**config.mk**
```make
export PLATFORM = asap7
export DESIGN_NAME = pc_next_ctrl_flat
export DESIGN_NICKNAME = d
export VERILOG_FILES = /design/src/rtl/pc_next_ctrl_if.sv /design/src/rtl/pc_next_ctrl.sv /design/src/flat_wrapper.sv
export SDC_FILE = /design/constraint.sdc
export NUM_CORES = 1
export LEC_CHECK = 0
export BUFFER_PORTS_ARGS = -buffer_cell BUFx2_ASAP7_75t_R
export CORE_ASPECT_RATIO = 0.9
export CORE_MARGIN = 0.75
export CORE_UTILIZATION = 68
export CORNER = TC
export CTS_BUF_LIST = BUFx2_ASAP7_75t_R BUFx4_ASAP7_75t_R BUFx8_ASAP7_75t_R
export CTS_CLUSTER_DIAMETER = 50
export DETAILED_ROUTE_END_ITERATION = 12
export PLACE_DENSITY = 0.91
export SLEW_MARGIN = 20
export SYNTH_ARGS = -nofsm -noshare
export SYNTH_HDL_FRONTEND = slang
export SYNTH_SLANG_ARGS = --single-unit
```
**constraint.sdc**
```tcl
# times in ps, capacitances in fF
create_clock -name clk -period 680 [get_ports clk]
set_input_delay 136 -clock clk [delete_from_list [all_inputs] [get_ports clk]]
set_output_delay 136 -clock clk [all_outputs]
set_load 1 [all_outputs]
```
**src/rtl/pc_next_ctrl_if.sv**
```systemverilog
//------------------------------------------------------------------------------
// Module : pc_next_ctrl_if
// Brief  : Control/LUT/status bundle between the core and pc_next_ctrl.
//          taken_count exists only when PC_TAKEN_COUNT_EN is defined.
// Rev    : 1.0
//------------------------------------------------------------------------------
`default_nettype none

interface pc_next_ctrl_if #(
    parameter int PC_W   = 10,
    parameter int LUT_AW = 4
);
    logic              start;
    logic              stall;
    logic              halt;
    logic              branch;
    logic [7:0]        alu_out;
    logic [LUT_AW-1:0] lut_idx;
    logic              lut_we;
    logic [LUT_AW-1:0] lut_waddr;
    logic [PC_W-1:0]   lut_wdata;
    logic [PC_W-1:0]   pc;
    logic              running;
    logic              done;
    logic              taken;
`ifdef PC_TAKEN_COUNT_EN
    logic [15:0]       taken_count;
`endif

    modport master (
        output start, stall, halt, branch, alu_out, lut_idx,
               lut_we, lut_waddr, lut_wdata,
`ifdef PC_TAKEN_COUNT_EN
        input  taken_count,
`endif
        input  pc, running, done, taken
    );

    modport slave (
        input  start, stall, halt, branch, alu_out, lut_idx,
               lut_we, lut_waddr, lut_wdata,
`ifdef PC_TAKEN_COUNT_EN
        output taken_count,
`endif
        output pc, running, done, taken
    );
endinterface

`default_nettype wire

```
**src/rtl/pc_next_ctrl.sv**
```systemverilog
//------------------------------------------------------------------------------
// Module : pc_next_ctrl
// Brief  : Program counter / next-PC selection with branch-target LUT and
//          IDLE/RUN/DONE sequencing. Optional macro: PC_TAKEN_COUNT_EN.
// Rev    : 1.0
//------------------------------------------------------------------------------
`default_nettype none

module pc_next_ctrl #(
    parameter int PC_W     = 10,
    parameter int LUT_AW   = 4,
    parameter int START_PC = 0
) (
    input  wire logic       clk,
    input  wire logic       rst_n,
    pc_next_ctrl_if.slave   bus
);
    localparam int              c_lut_n    = 2 ** LUT_AW;
    localparam logic [PC_W-1:0] c_start_pc = PC_W'(START_PC);

    typedef enum logic [1:0] {
        ST_IDLE = 2'd0,
        ST_RUN  = 2'd1,
        ST_DONE = 2'd2
    } state_t;

    state_t          r_state;
    state_t          w_state_nxt;
    logic [PC_W-1:0] r_pc;
    logic [PC_W-1:0] w_pc_nxt;
    logic            r_taken;
    logic            w_taken_nxt;
    logic            r_running;
    logic            r_done;
    logic            w_start_acc;
    logic [PC_W-1:0] r_lut [c_lut_n];
    logic            w_unused_alu;

    assign w_unused_alu = ^bus.alu_out[7:1];

    always_comb begin
        w_state_nxt = r_state;
        w_pc_nxt    = r_pc;
        w_taken_nxt = 1'b0;
        w_start_acc = 1'b0;
        case (r_state)
            ST_IDLE, ST_DONE: begin
                if (bus.start) begin
                    w_start_acc = 1'b1;
                    w_state_nxt = ST_RUN;
                    w_pc_nxt    = c_start_pc;
                end
            end
            ST_RUN: begin
                // stall outranks halt, halt outranks a taken branch
                if (bus.stall) begin
                    w_state_nxt = ST_RUN;
                end else if (bus.halt) begin
                    w_state_nxt = ST_DONE;
                end else if (bus.branch && bus.alu_out[0]) begin
                    w_pc_nxt    = r_lut[bus.lut_idx];
                    w_taken_nxt = 1'b1;
                end else begin
                    w_pc_nxt    = r_pc + PC_W'(1);
                end
            end
            default: begin
                w_state_nxt = ST_IDLE;
            end
        endcase
    end

    always_ff @(posedge clk or negedge rst_n) begin
        if (!rst_n) begin
            r_state   <= ST_IDLE;
            r_pc      <= c_start_pc;
            r_taken   <= 1'b0;
            r_running <= 1'b0;
            r_done    <= 1'b0;
        end else begin
            r_state   <= w_state_nxt;
            r_pc      <= w_pc_nxt;
            r_taken   <= w_taken_nxt;
            r_running <= (w_state_nxt == ST_RUN);
            r_done    <= (w_state_nxt == ST_DONE);
        end
    end

    // Async read above sees the pre-edge contents, so a same-cycle write
    // to the branch entry yields the old target.
    always_ff @(posedge clk or negedge rst_n) begin
        if (!rst_n) begin
            for (int i = 0; i < c_lut_n; i++) begin
                r_lut[i] <= '0;
            end
        end else if (bus.lut_we) begin
            r_lut[bus.lut_waddr] <= bus.lut_wdata;
        end
    end

`ifdef PC_TAKEN_COUNT_EN
    logic [15:0] r_taken_count;

    always_ff @(posedge clk or negedge rst_n) begin
        if (!rst_n) begin
            r_taken_count <= 16'h0000;
        end else if (w_start_acc) begin
            r_taken_count <= 16'h0000;
        end else if (w_taken_nxt && (r_taken_count != 16'hFFFF)) begin
            r_taken_count <= r_taken_count + 16'h0001;
        end
    end

    assign bus.taken_count = r_taken_count;
`endif

    assign bus.pc      = r_pc;
    assign bus.running = r_running;
    assign bus.done    = r_done;
    assign bus.taken   = r_taken;

endmodule

`default_nettype wire

```
**src/flat_wrapper.sv**
```systemverilog
// flat-port wrapper written by rule: the top's interface ports become plain ports
module pc_next_ctrl_flat 
#(
    parameter int PC_W     = 10,
    parameter int LUT_AW   = 4,
    parameter int START_PC = 0
)
  (clk, rst_n, bus_start, bus_stall, bus_halt, bus_branch, bus_alu_out, bus_lut_idx, bus_lut_we, bus_lut_waddr, bus_lut_wdata, bus_pc, bus_running, bus_done, bus_taken);
  pc_next_ctrl_if #(.PC_W(PC_W), .LUT_AW(LUT_AW)) bus_i ();
  input  wire logic clk;
  input  wire logic rst_n;
  input wire logic [$bits(bus_i.start)-1:0] bus_start;
  input wire logic [$bits(bus_i.stall)-1:0] bus_stall;
  input wire logic [$bits(bus_i.halt)-1:0] bus_halt;
  input wire logic [$bits(bus_i.branch)-1:0] bus_branch;
  input wire logic [$bits(bus_i.alu_out)-1:0] bus_alu_out;
  input wire logic [$bits(bus_i.lut_idx)-1:0] bus_lut_idx;
  input wire logic [$bits(bus_i.lut_we)-1:0] bus_lut_we;
  input wire logic [$bits(bus_i.lut_waddr)-1:0] bus_lut_waddr;
  input wire logic [$bits(bus_i.lut_wdata)-1:0] bus_lut_wdata;
  output wire logic [$bits(bus_i.pc)-1:0] bus_pc;
  output wire logic [$bits(bus_i.running)-1:0] bus_running;
  output wire logic [$bits(bus_i.done)-1:0] bus_done;
  output wire logic [$bits(bus_i.taken)-1:0] bus_taken;
  assign bus_i.start = bus_start;
  assign bus_i.stall = bus_stall;
  assign bus_i.halt = bus_halt;
  assign bus_i.branch = bus_branch;
  assign bus_i.alu_out = bus_alu_out;
  assign bus_i.lut_idx = bus_lut_idx;
  assign bus_i.lut_we = bus_lut_we;
  assign bus_i.lut_waddr = bus_lut_waddr;
  assign bus_i.lut_wdata = bus_lut_wdata;
  assign bus_pc = bus_i.pc;
  assign bus_running = bus_i.running;
  assign bus_done = bus_i.done;
  assign bus_taken = bus_i.taken;
  pc_next_ctrl #(.PC_W(PC_W), .LUT_AW(LUT_AW), .START_PC(START_PC)) u_core (.clk(clk), .rst_n(rst_n), .bus(bus_i));
endmodule
```
Word-level counts from Yosys, hierarchy flattened --
Cells that the tools add are included. Widths: inputs -> output; s select.
Word-level totals: register bits 175, output and inout bits 13, input port bits 33, logic and storage cells 59
Operators by class: reduce and logical (&&, ||, !) cells 6, equality and inequality tests 7, bitwise gates (word level) 2, mux-type cells 19, add/subtract/negate cells 1, order comparisons 3
Operator list (number):
- $bwmux 160 | 1
- $mux 10 | 7
- $bmux 10 s4 | 1
- $demux 10 s4 | 1
- $pmux 10 s2 | 1
- $add 10x1->10 const B | 1
- $ge 5x5->1 const B | 2
- $not 4->5 | 2
- $mux 2 | 3
- $ne 2x2->1 const B | 3
- $lt 5x1->1 const B | 1
- $eq 2x1->1 const B | 2
- $eq 2x2->1 const B | 2
- $mux 1 | 4
- $pmux 2 s2 | 1
- $reduce_and 4->1 | 1
- $logic_and 1x1->1 | 2
- $logic_not 2->1 | 1
- $reduce_bool 2->1 | 1
- $reduce_or 2->1 | 1

Depth between registers and ports, before layout --
Gate-level depths: netlist of the first run.
word-level depth 8, gate-level depth with buffers 9, depth with buffers taken out 6

Worst setup path after synthesis of the first run --
No wires, ideal clock.
path kind input to register, from input port bus_lut_idx[0], to register u_core.r_pc[3], in the netlist u_core.bus.pc[3], cell stages on the path 8, data required time 651.7 ps, path buffers 3, slack 330.1 ps, arrival 321.6 ps, setup time 28.3 ps, cells stage by stage BUFx6f BUFx4f BUFx2 AND2x2 AO21x1 OA21x2 OA211x2 OAI22x1
On the way: cells in the longest elaborated chain, start to end 8
RTL lines:
- start: declaration | RTL line flat_wrapper.sv:17 | input wire logic [$bits(bus_i.lut_idx)-1:0] bus_lut_idx;
- $not 4->5 (not written as such) | RTL line pc_next_ctrl.sv:61 | w_pc_nxt = r_lut[bus.lut_idx];
- $bmux 10 s4 | RTL line pc_next_ctrl.sv:61
- $mux 10 (not written as such) (2 in series) | RTL line pc_next_ctrl.sv:61
- $mux 10 | RTL line pc_next_ctrl.sv:60 | end else if (bus.branch && bus.alu_out[0]) begin
- $mux 10 | RTL line pc_next_ctrl.sv:58 | end else if (bus.halt) begin
- $mux 10 | RTL line pc_next_ctrl.sv:56 | if (bus.stall) begin
- $pmux 10 s2 | RTL line pc_next_ctrl.sv:46 | case (r_state)
- end signal: assignment | RTL line pc_next_ctrl.sv:76 | r_pc <= c_start_pc;
- end signal: assignment | RTL line pc_next_ctrl.sv:82 | r_pc <= w_pc_nxt;
- end: declaration | RTL line pc_next_ctrl.sv:29 | logic [PC_W-1:0] r_pc;
Every way passes these cells. The select of a mux whose other input is x is not followed. A chain may end at the register's enable or synchronous reset.

Final worst setup path of the first run --
from input port bus_lut_idx[0], to register u_core.r_pc[9], in the netlist u_core.bus.pc[9]
The elaborated chain is that of the path after synthesis.

==> metrics, run 1 <==
total grt overflow=0; core area=between 150 and 200 µm²; share of layout cells above drive strength 1=approximately a quarter; Slew @ Worst Pin=approximately 220 ps; Area Overhead vs Synth=9.14%; area occupied by multi-input gates=between 50 and 60 µm²; Yosys top cell area share=between 40% and 50%; Filler cells=slightly below 1000; hold-fix buffer count after cts=0; CTS root buffer=BUFx4; Placement Cell Area=141 µm²; Most Used Layer, Global Route=M2; antenna-violating nets left=0; Post-Route WL=approximately 2700 µm; port buffer count=38; post-CTS setup repair buffer count=0; M2 Wirelength=838 µm; Max transition margin=between 20% and 30%; M2 Use GR=33.3%; Min-Delay Path Class=register to register; Max VDD drop=approximately 2300 µV; syn avg cell area=about 0.15 µm²; Fin Hold WS=about 67 ps; Finished Cell Area=between 100 and 150 µm²; sequential area share after synthesis=49.1%; vias per cell=roughly 7.6; worst-skew pair later-pin latency=82 ps; Total Negative Setup Slacks=0 ps; Initial Util=around 70%; Max Buffers Root-to-Sink=2; htree depth=4; routed wl M4=roughly 410 µm; top cells by count, synth=173 x DFFASRHQNx1, 141 x AO21x1, 122 x NAND2x1, 100 x OA21x2, 72 x NOR2x1; gr usage total=14.2%; TritonCTS clock tree=done; Critical Path RT=approximately 750 ps; Final nets=1115; FF+latch area=between 60 and 70 µm²; clock-pin slew on the worst setup and hold paths=18 ps; crit path capture type=register; placed insts=around 1200; period utilization=57.2%; M3 wire length=between 1000 and 1500 µm; Leak=92.3 nW; DRC=0; worst path arrival time=between 400 and 500 ps; Ant. Diodes=0; drt first pass iters=4; power per cell area=between 6000 and 7000 mW/mm²; min cycle time layout=a little under 400 ps; CP Launch Type=input port; DIE HEIGHT=14.8 µm; Yosys cell types=40; sinks on the clock net=173; gate count after technology mapping=between 900 and 1000; final setup vio count=0; die area=around 240 µm²; Top FF cell, synth=DFFASRHQNx1; vias in the first global route=roughly 8100; number of I/O pins=between 40 and 50; top cells by area, synth=DFFASRHQNx1 49%, AO21x1 9.2%, NAND2x1 8.0%, OA21x2 7.6%, NOR2x1 4.7%; Crit Path Class=input port to register; critical path fanouts, max=53; Vias=a little over 9000; GPL Wtd Cong=roughly 0.58; first-pass GRT wire length=approximately 4200 µm; status=finished, final reports clean; max cap viols=0; GR M4 Demand/Resource=under 10%; Initial DRC Count=between 200 and 300; Synth Cell Area=between 100 and 150 µm²; Post-synth ARST share=100%; unrepaired setup endpoints after global routing=no; # rows=between 40 and 50; WL/cell=2.27 µm; worst setup skew after layout=5.79 ps; Synth Register Bits=between 150 and 200; Synth warnings=1; Die Wd=16.3 µm; pins over their slew limit=0; Hold Fails Final Rpt=0; GR Layer Usage M3=~30%; detailed placement HPWL=1740 µm; top-count cell post-synth=DFFASRHQNx1; area leader, netlist=DFFASRHQNx1; largest net degree at the start of global routing=just over 100; FMAX=2570 MHz; Num CTS Buffers=17; Non-Filler Instances=1192; post-CTS sizing=0
[layer usage]
layer,part of all wire [%],vias to the layer above
M2,31,5025
M7,0,-
M5,1.7,0
M3,52,759
M6,0,0
M1,-,3242
M4,15,55
[layout by cell type (no fill, tap or decap), drive strengths merged]
master	netlist	final
AO221	6	6
OR3	22	22
AOI22	9	9
AOI221	6	6
OR4	4	4
NOR2	72	72
AND2	60	60
OAI21	7	7
AO21	142	142
XNOR2	5	5
DFFASRHQN	173	173
AO22	3	3
NAND2	122	122
OAI22	1	1
OA21	100	100
INV	54	65
TIEHI	1	173
AND5	1	1
AOI21	3	3
BUF	72	62
AND3	7	7
AND4	8	8
OA211	37	37
AO32	2	2
OR2	3	3
OR5	1	1
[worst paths after layout]
check / slack (ps) / startpoint / cells after the start / endpoint
setup / recovery: 291 / bus_lut_idx[0] / 7 / u_core.bus.pc[9]
hold / removal: 67 / u_core.bus.pc[3] / 1 / u_core.bus.pc[3]
setup reg to reg: 372 / u_core.bus.pc[0] / 6 / u_core.bus.pc[9]
hold reg to reg: 67 / u_core.bus.pc[3] / 1 / u_core.bus.pc[3]
max in group asynchronous: 442 / rst_n / 3 / u_core.r_lut[145]
min in group asynchronous: 68 / rst_n / 1 / u_core.r_lut[61]
[state kept, by name (all words and copies together) (netlist names)]
signal,count
u_core.bus.taken,1
u_core.r_lut,160
u_core.r_state,1
u_core.bus.done,1
u_core.bus.pc,10
[logic make-up (layout without fill, tap and decap cells)]
kind of cell           Yosys count  in the layout  share of synthesized area [%]
other                            1            173                         0.0327
AO/OA/AOI/OAI                  316            316                           24.2
flip-flops                     173            173                           49.1
XOR/XNOR                         5              5                          0.633
buffers and inverters          126            127                           6.15
AND/OR/NAND/NOR                300            300                           19.9
[layout make-up]
cell class | count | share of cell area, %
flip-flops and latches | 173 | 45.0
multi-input cells | 621 | 41.0
tie cells | 173 | 5.19
clock buffers | 20 | 2.21
repair buffers | 42 | 2.46
well taps | 98 | 1.96
clock inverters | 11 | 0.580
inverters | 54 | 1.65
[where the power goes]
part	total, mW	switching (mW)	internal, mW
sequential	0.420	0.0545	0.365
clock	0.204	0.108	0.0961
combinational	0.256	0.112	0.144
[per-stage QoR]
stage	utilization (%)	power [mW]	worst slack [ps]
finish	74.8	0.879	291
floorplan	-	0.639	330
global route	74.8	0.904	292
CTS	74.6	0.877	303
detailed placement	72.5	0.678	222
global placement	72.5	0.672	223
[critical path, cell delays in order]
cell and delay, ps:
BUFx3 28, INVx2 98, AO21x1 46, AOI22x1 18, OA211x2 47, OR3x1 31
AO32x2 36
Note: power is estimated with default switching activity, not from simulation.
==> run 2: changes to the inputs <==
Settings changed: CORE_UTILIZATION 68 to 57, PLACE_DENSITY 0.91 to 0.82.
Clock period 680 ps to 330 ps, I/O delays scaled along.
==> run 2 against run 1 <==
  * Final cell count up 4.0%
  * Via count grew 1.6%
  * Global-route usage down 2.0 points
  * Clock skew shrank 0.44 ps
  * Sequential power is 100% higher
  * Power up 110%
  * Combinational power increased by 110%
  * Die area rose by 17%
  * Design area increased by 3.2%
==> metrics, run 2 (same netlist as run 1, synthesis figures left out) <==
share of layout cells above drive strength 1=28.6% (+2.6 points); worst setup skew after layout=5.36 ps (-0.436 ps); Area Overhead vs Synth=12.7%; Hold Fails Final Rpt=0 (unchanged); Worst path max stage delay=73 ps (-25 ps); worst-skew pair later-pin latency=81 ps (about the same); slowest library cell on the worst path=DFFASRHQNx1; GPL Wtd Cong=0.581 (+0.45%); DIE HEIGHT=16.0 µm (+8.3%); post-CTS sizing=0 (unchanged); core area=230 µm² (+18%); number of I/O pins=46 (unchanged); Max Buffers Root-to-Sink=2 (unchanged); Min-Delay Path Class=input port to async pin; drt first pass iters=4 (unchanged); Initial DRC Count=284 (-0.70%); Largest register FFs=160 (unchanged); area occupied by multi-input gates=59.8 µm² (unchanged); unrepaired setup endpoints after global routing=no; Non-Filler Instances=1240 (+4.0%); FMAX=3350 MHz; htree depth=4 (unchanged); Leak=98.8 nW (+7.0%); antenna-violating nets left=0 (unchanged); min cycle time layout=about 300 ps; placed insts=1207 (+4.1%); crit path capture type=register; Post-Route WL=2750 µm (+1.8%); WL/cell=2.22 µm (-2.1%); Slew @ Worst Pin=117 ps (-108 ps); # rows=53 (+8.2%); M2 Use GR=29.6% (-3.7 points); detailed placement HPWL=1860 µm (+6.9%); crit path cell chain=OR4x2 > OR5x1 > OR2x2 > XNOR2x1 > NAND2x1 > AO32x2; Final nets=1154 (+3.5%); port buffer count=38 (unchanged); status=finished, final reports clean; total grt overflow=0 (unchanged); Most Used Layer, Global Route=M2; Fin Hold WS=9.84 ps (-57.0 ps); Die Wd=17.6 µm (+8.4%); Initial Util=58.0% (-10 points); Placement Cell Area=145 µm² (+2.9%); worst path arrival time=364 ps (-95 ps); largest net degree at the start of global routing=70 (-32%); DRC=0 (unchanged); CP Launch Type=register; Ant. Diodes=0 (unchanged); clock-pin slew on the worst setup and hold paths=20 ps (+3 ps); Finished Cell Area=151 µm² (+3.2%); Vias=9228 (+1.6%); GR M4 Demand/Resource=3.15% (-0.88 points); GR Layer Usage M3=24.8% (-4.9 points); Biggest register=u_core.r_lut; TritonCTS clock tree=done; most frequent cells in the layout=173 x DFFASRHQNx1, 173 x TIEHIx1, 141 x AO21x1; final setup vio count=0 (unchanged); Crit Path Class=register to register; die area=283 µm² (+17%); max cap viols=0 (unchanged); sinks on the clock net=173 (unchanged); Max VDD drop=6350 µV (+180%); vias in the first global route=8333 (+2.9%); gr usage total=12.1% (-2.0 points); first-pass GRT wire length=4350 µm (+2.7%); FF+latch area=65.6 µm² (unchanged); Num CTS Buffers=17 (unchanged); Filler cells=1185 (+22%); power per cell area=12300 mW/mm² (+100%); post-CTS setup repair buffer count=0 (unchanged); vias per cell=7.44 (-2.3%); period utilization=between 90 and 100%; pins over their slew limit=0 (unchanged); Total Negative Setup Slacks=0 ps (unchanged); critical path fanouts, max=6 (-89%); R2R cell count=6 (unchanged); CTS root buffer=BUFx4; Critical Path RT=395 ps (-355 ps); Max transition margin=63.5% (+34 points)
[run 2: cell count changes in the layout (fill, tap and decap cells not counted), moves of 2 or more]
| cell | delta |
|---|---|
| CKINVDCx5p33 | +3 |
| INVx3 | -2 |
| BUFx6f | +6 |
| INVx2 | -3 |
| INVx4 | +4 |
| BUFx3 | +32 |
[run 2: per-layer routing]
layer	part of all wire [%]	wire [µm]
M5	1.3	37
M6	0	0
M2	33	910
M4	14	392
M7	0	0
M3	51	1410
[run 2: final timing paths]
check / startpoint / slack (ps) / end
worst max-delay path: u_core.bus.pc[1] / 32 / u_core.bus.pc[9]
worst min-delay path: rst_n / 10 / u_core.r_lut[49]
worst max register to register: u_core.bus.pc[1] / 32 / u_core.bus.pc[9]
worst min register to register: u_core.r_lut[74] / 70 / u_core.r_lut[74]
max in group asynchronous: rst_n / 202 / u_core.bus.pc[6]
min in group clk: bus_stall / 10 / u_core.bus.done
[run 2: worst max-delay path: cells and delay by family, from the launching register on]
family / cells / cell delay [ps]
and+or+nand+nor: 4 / 158
DFF: 1 / 73
AOI/OAI and AO/OA: 1 / 30
xor gates and xnor gates: 1 / 21
[run 2: power by group]
part           internal [mW]  leakage (nW)  switching, mW  total, mW
logic                  0.306          61.3          0.235      0.541
registers              0.752          31.7          0.108      0.860
clock network          0.202          5.78          0.249      0.451
[run 2: through the flow]
| stage | utilization [%] | setup WS (ps) | total power, mW |
|---|---|---|---|
| floorplan | - | 37.6 | 1.32 |
| global placement | 63.2 | 11.0 | 1.40 |
| detailed placement | 63.2 | 9.59 | 1.41 |
| CTS | 65.4 | 33.0 | 1.85 |
| global route | 65.4 | 26.3 | 1.91 |
| finish | 65.4 | 31.5 | 1.85 |
[run 2: timing repair]
action,in CTS,in global routing
endpoints found under the setup margin,0,0
hold endpoints to repair,29,0
hold buffers,1,0
[run 2: layout make-up]
type | count | share of cell area, %
flip-flops and latches | 173 | 43.6
multi-input cells | 621 | 39.7
tie cells | 173 | 5.03
repair buffers | 81 | 4.72
well taps | 106 | 2.05
clock buffers | 18 | 2.04
inverters | 54 | 1.60
clock inverters | 14 | 1.30
==> run 3: changes to the inputs <==
Settings changed: REMOVE_ABC_BUFFERS set to 1.
==> run 3 against run 2 <==
  * Sequential power barely moved
  * Core utilization grew 0.53 points
  * Flip-flop and latch count stayed put
  * Wire length up 1.4%
  * Critical path depth unchanged
  * Clock skew is 1.7 ps higher
  * Die area did not move
  * Hold slack worse by 0.48 ps
  * Final cell count up 0.32%
  * Critical path type unchanged
  * Critical endpoint unchanged
==> metrics, run 3 (same netlist as run 1, synthesis figures left out) <==
worst-skew pair later-pin latency=84 ps (+3 ps); Worst Setup Slack, final=27.1 ps (-4.46 ps); Initial DRC Count=273 (-3.9%); M2 Wirelength=966 µm (+6.2%); Seq pwr share=45.5% (-1.0 points); htree depth=4 (unchanged); max cap viols=0 (unchanged); Crit Path Class=register to register; Vias=9250 (+0.24%); largest net degree at the start of global routing=70 (unchanged); vias per cell=7.44 (about the same); port buffer count=38 (unchanged); pins over their slew limit=0 (unchanged); antenna-violating nets left=0 (unchanged); drt first pass iters=4 (unchanged); power per cell area=12500 mW/mm² (+1.3%); crit path capture type=register; Comb pwr share=28.6% (-0.6 points); clock share of power=26.0% (+1.7 points); gr usage total=12.3% (+0.19 points); placed insts=1210 (+0.25%); Ant. Diodes=0 (unchanged); unrepaired setup endpoints after global routing=no; Initial Util=58.0% (unchanged); Max Buffers Root-to-Sink=2 (unchanged); Non-Filler Instances=1244 (+0.32%); Fin Hold WS=9.36 ps (-0.479 ps); post-CTS setup repair buffer count=0 (unchanged); share of layout cells above drive strength 1=28.8% (+0.25 points); Filler cells=1172 (-1.1%); core area=230 µm² (unchanged); total grt overflow=0 (unchanged); critical path fanouts, max=6 (unchanged); period utilization=91.8% (+1.4 points); Total Negative Setup Slacks=0 ps (unchanged); Die Wd=17.6 µm (unchanged); detailed placement HPWL=1890 µm (+1.6%); clock-pin slew on the worst setup and hold paths=21 ps (about the same); CP delay by family, top=simple AND/OR/NAND/NOR gates; DIE HEIGHT=16.0 µm (unchanged); CTS root buffer=BUFx4; DRC=0 (unchanged); status=finished, final reports clean; Area Overhead vs Synth=13.6%; final setup vio count=0 (unchanged); Critical Path RT=392 ps (-3 ps); sinks on the clock net=173 (unchanged); first-pass GRT wire length=4420 µm (+1.7%); crit path cell chain=OR4x2 > OR5x1 > OR2x2 > XNOR2x1 > NAND2x1 > AO32x2; Final nets=1158 (+0.35%); most frequent cells in the layout=173 x DFFASRHQNx1, 173 x TIEHIx1, 141 x AO21x1; Pwr Total=1.89 mW (+2.1%); Leak=101 nW (+1.8%); Max transition margin=65.2% (+1.6 points); Hold Fails Final Rpt=0 (unchanged); GPL Wtd Cong=0.567 (-2.4%); vias in the first global route=8404 (+0.85%); CP Buf/Inv Count=0 (unchanged); TritonCTS clock tree=done; CP Launch Type=register; Min-Delay Path Class=input port to register; worst path arrival time=365 ps (about the same); Worst path max stage delay=74 ps (about the same); Largest register FFs=160 (unchanged); Sw Pwr=0.627 mW (+5.8%); Biggest register=u_core.r_lut; die area=283 µm² (unchanged); WL/cell=2.24 µm (+1.1%); routed wl M4=429 µm (+9.4%); Slew @ Worst Pin=111 ps (-5.26 ps); slowest library cell on the worst path=DFFASRHQNx1; DP Worst Slack=18.4 ps (+8.84 ps); Int Pwr=1.26 mW (+0.40%); FMAX=3300 MHz (-1.5%); worst setup skew after layout=7.02 ps (+1.67 ps); Max VDD drop=5520 µV (-13%); min cycle time layout=303 ps (+4.46 ps); Num CTS Buffers=17 (unchanged); Post-Route WL=2790 µm (+1.4%); switch share=33.1% (+1.1 points); number of I/O pins=46 (unchanged); M3 wire length=1370 µm (-3.3%); # rows=53 (unchanged)
==> run 3: cell types whose count changed in the layout (fill, tap and decap cells not counted), moves of 2 or more <==
cell          delta
BUFx3            +3
CKINVDCx5p33     -2
CKINVDCx6p67     +2
INVx3            -2
INVx4            -3
INVx8            +5
==> run 3: area by class of cell <==
cell class / instances / area (µm²) / share of cell area, %
clock buffer: 17 / 2.90 / 1.91
tap: 106 / 3.09 / 2.04
multi-input combinational: 621 / 59.8 / 39.4
timing repair buffer: 85 / 7.49 / 4.94
inverter: 54 / 2.41 / 1.58
tie: 173 / 7.57 / 4.99
clock inverter: 15 / 2.96 / 1.95
sequential: 173 / 65.6 / 43.2
==> run 3: timing repair <==
| action | in CTS | in global routing |
|---|---|---|
| hold buffers | 1 | 1 |
| endpoints found under the setup margin | 0 | 0 |
| endpoints found under the hold margin | 37 | 1 |
| resized for setup | 0 | 0 |
==> run 3: power by group through the flow <==
| stage | Sequential [mW] | Combinational [mW] | Clock, mW |
|---|---|---|---|
| final | 0.860 | 0.540 | 0.491 |
| after global routing | 0.869 | 0.568 | 0.509 |
| after CTS | 0.860 | 0.538 | 0.490 |
| after detailed placement | 0.874 | 0.536 | 0 |
| after global placement | 0.873 | 0.527 | 0 |
| after floorplan | 0.863 | 0.427 | 0 |
==> run 3: per-stage QoR <==
stage,area [µm²],utilization [%]
2_1_floorplan,135,-
3_3_place_gp,146,63.3
3_5_place_dp,146,63.3
4_1_cts,152,65.9
5_1_grt,152,65.9
6_report,152,65.9
==> run 3: tightest hold or removal path, delay by kind of cell <==
kind	cells	cell delay [ps]
simple gates	2	25
buf+inv	1	15
==> run 3: per-layer routing <==
| metal | GRT usage (%) | part of all wire, % | vias to the layer above |
|---|---|---|---|
| M7 | 0 | 0 | - |
| M6 | 0 | 0 | 0 |
| M5 | 1.52 | 0.97 | 0 |
| M4 | 3.56 | 15 | 39 |
| M3 | 24.1 | 49 | 691 |
| M2 | 31.6 | 35 | 5191 |
| M1 | - | - | 3329 |
==> run 3: final timing paths <==
kind                              startpoint           endpoint  slack (ps)  cells after the start
max                         u_core.bus.pc[1]   u_core.bus.pc[9]          27                      6
min                                bus_stall    u_core.bus.done           9                      3
max reg2reg                 u_core.bus.pc[1]   u_core.bus.pc[9]          27                      6
min reg2reg                u_core.r_lut[106]  u_core.r_lut[106]          69                      2
max in group asynchronous              rst_n   u_core.r_lut[51]         192                      4
min in group asynchronous              rst_n  u_core.r_lut[106]          17                      3
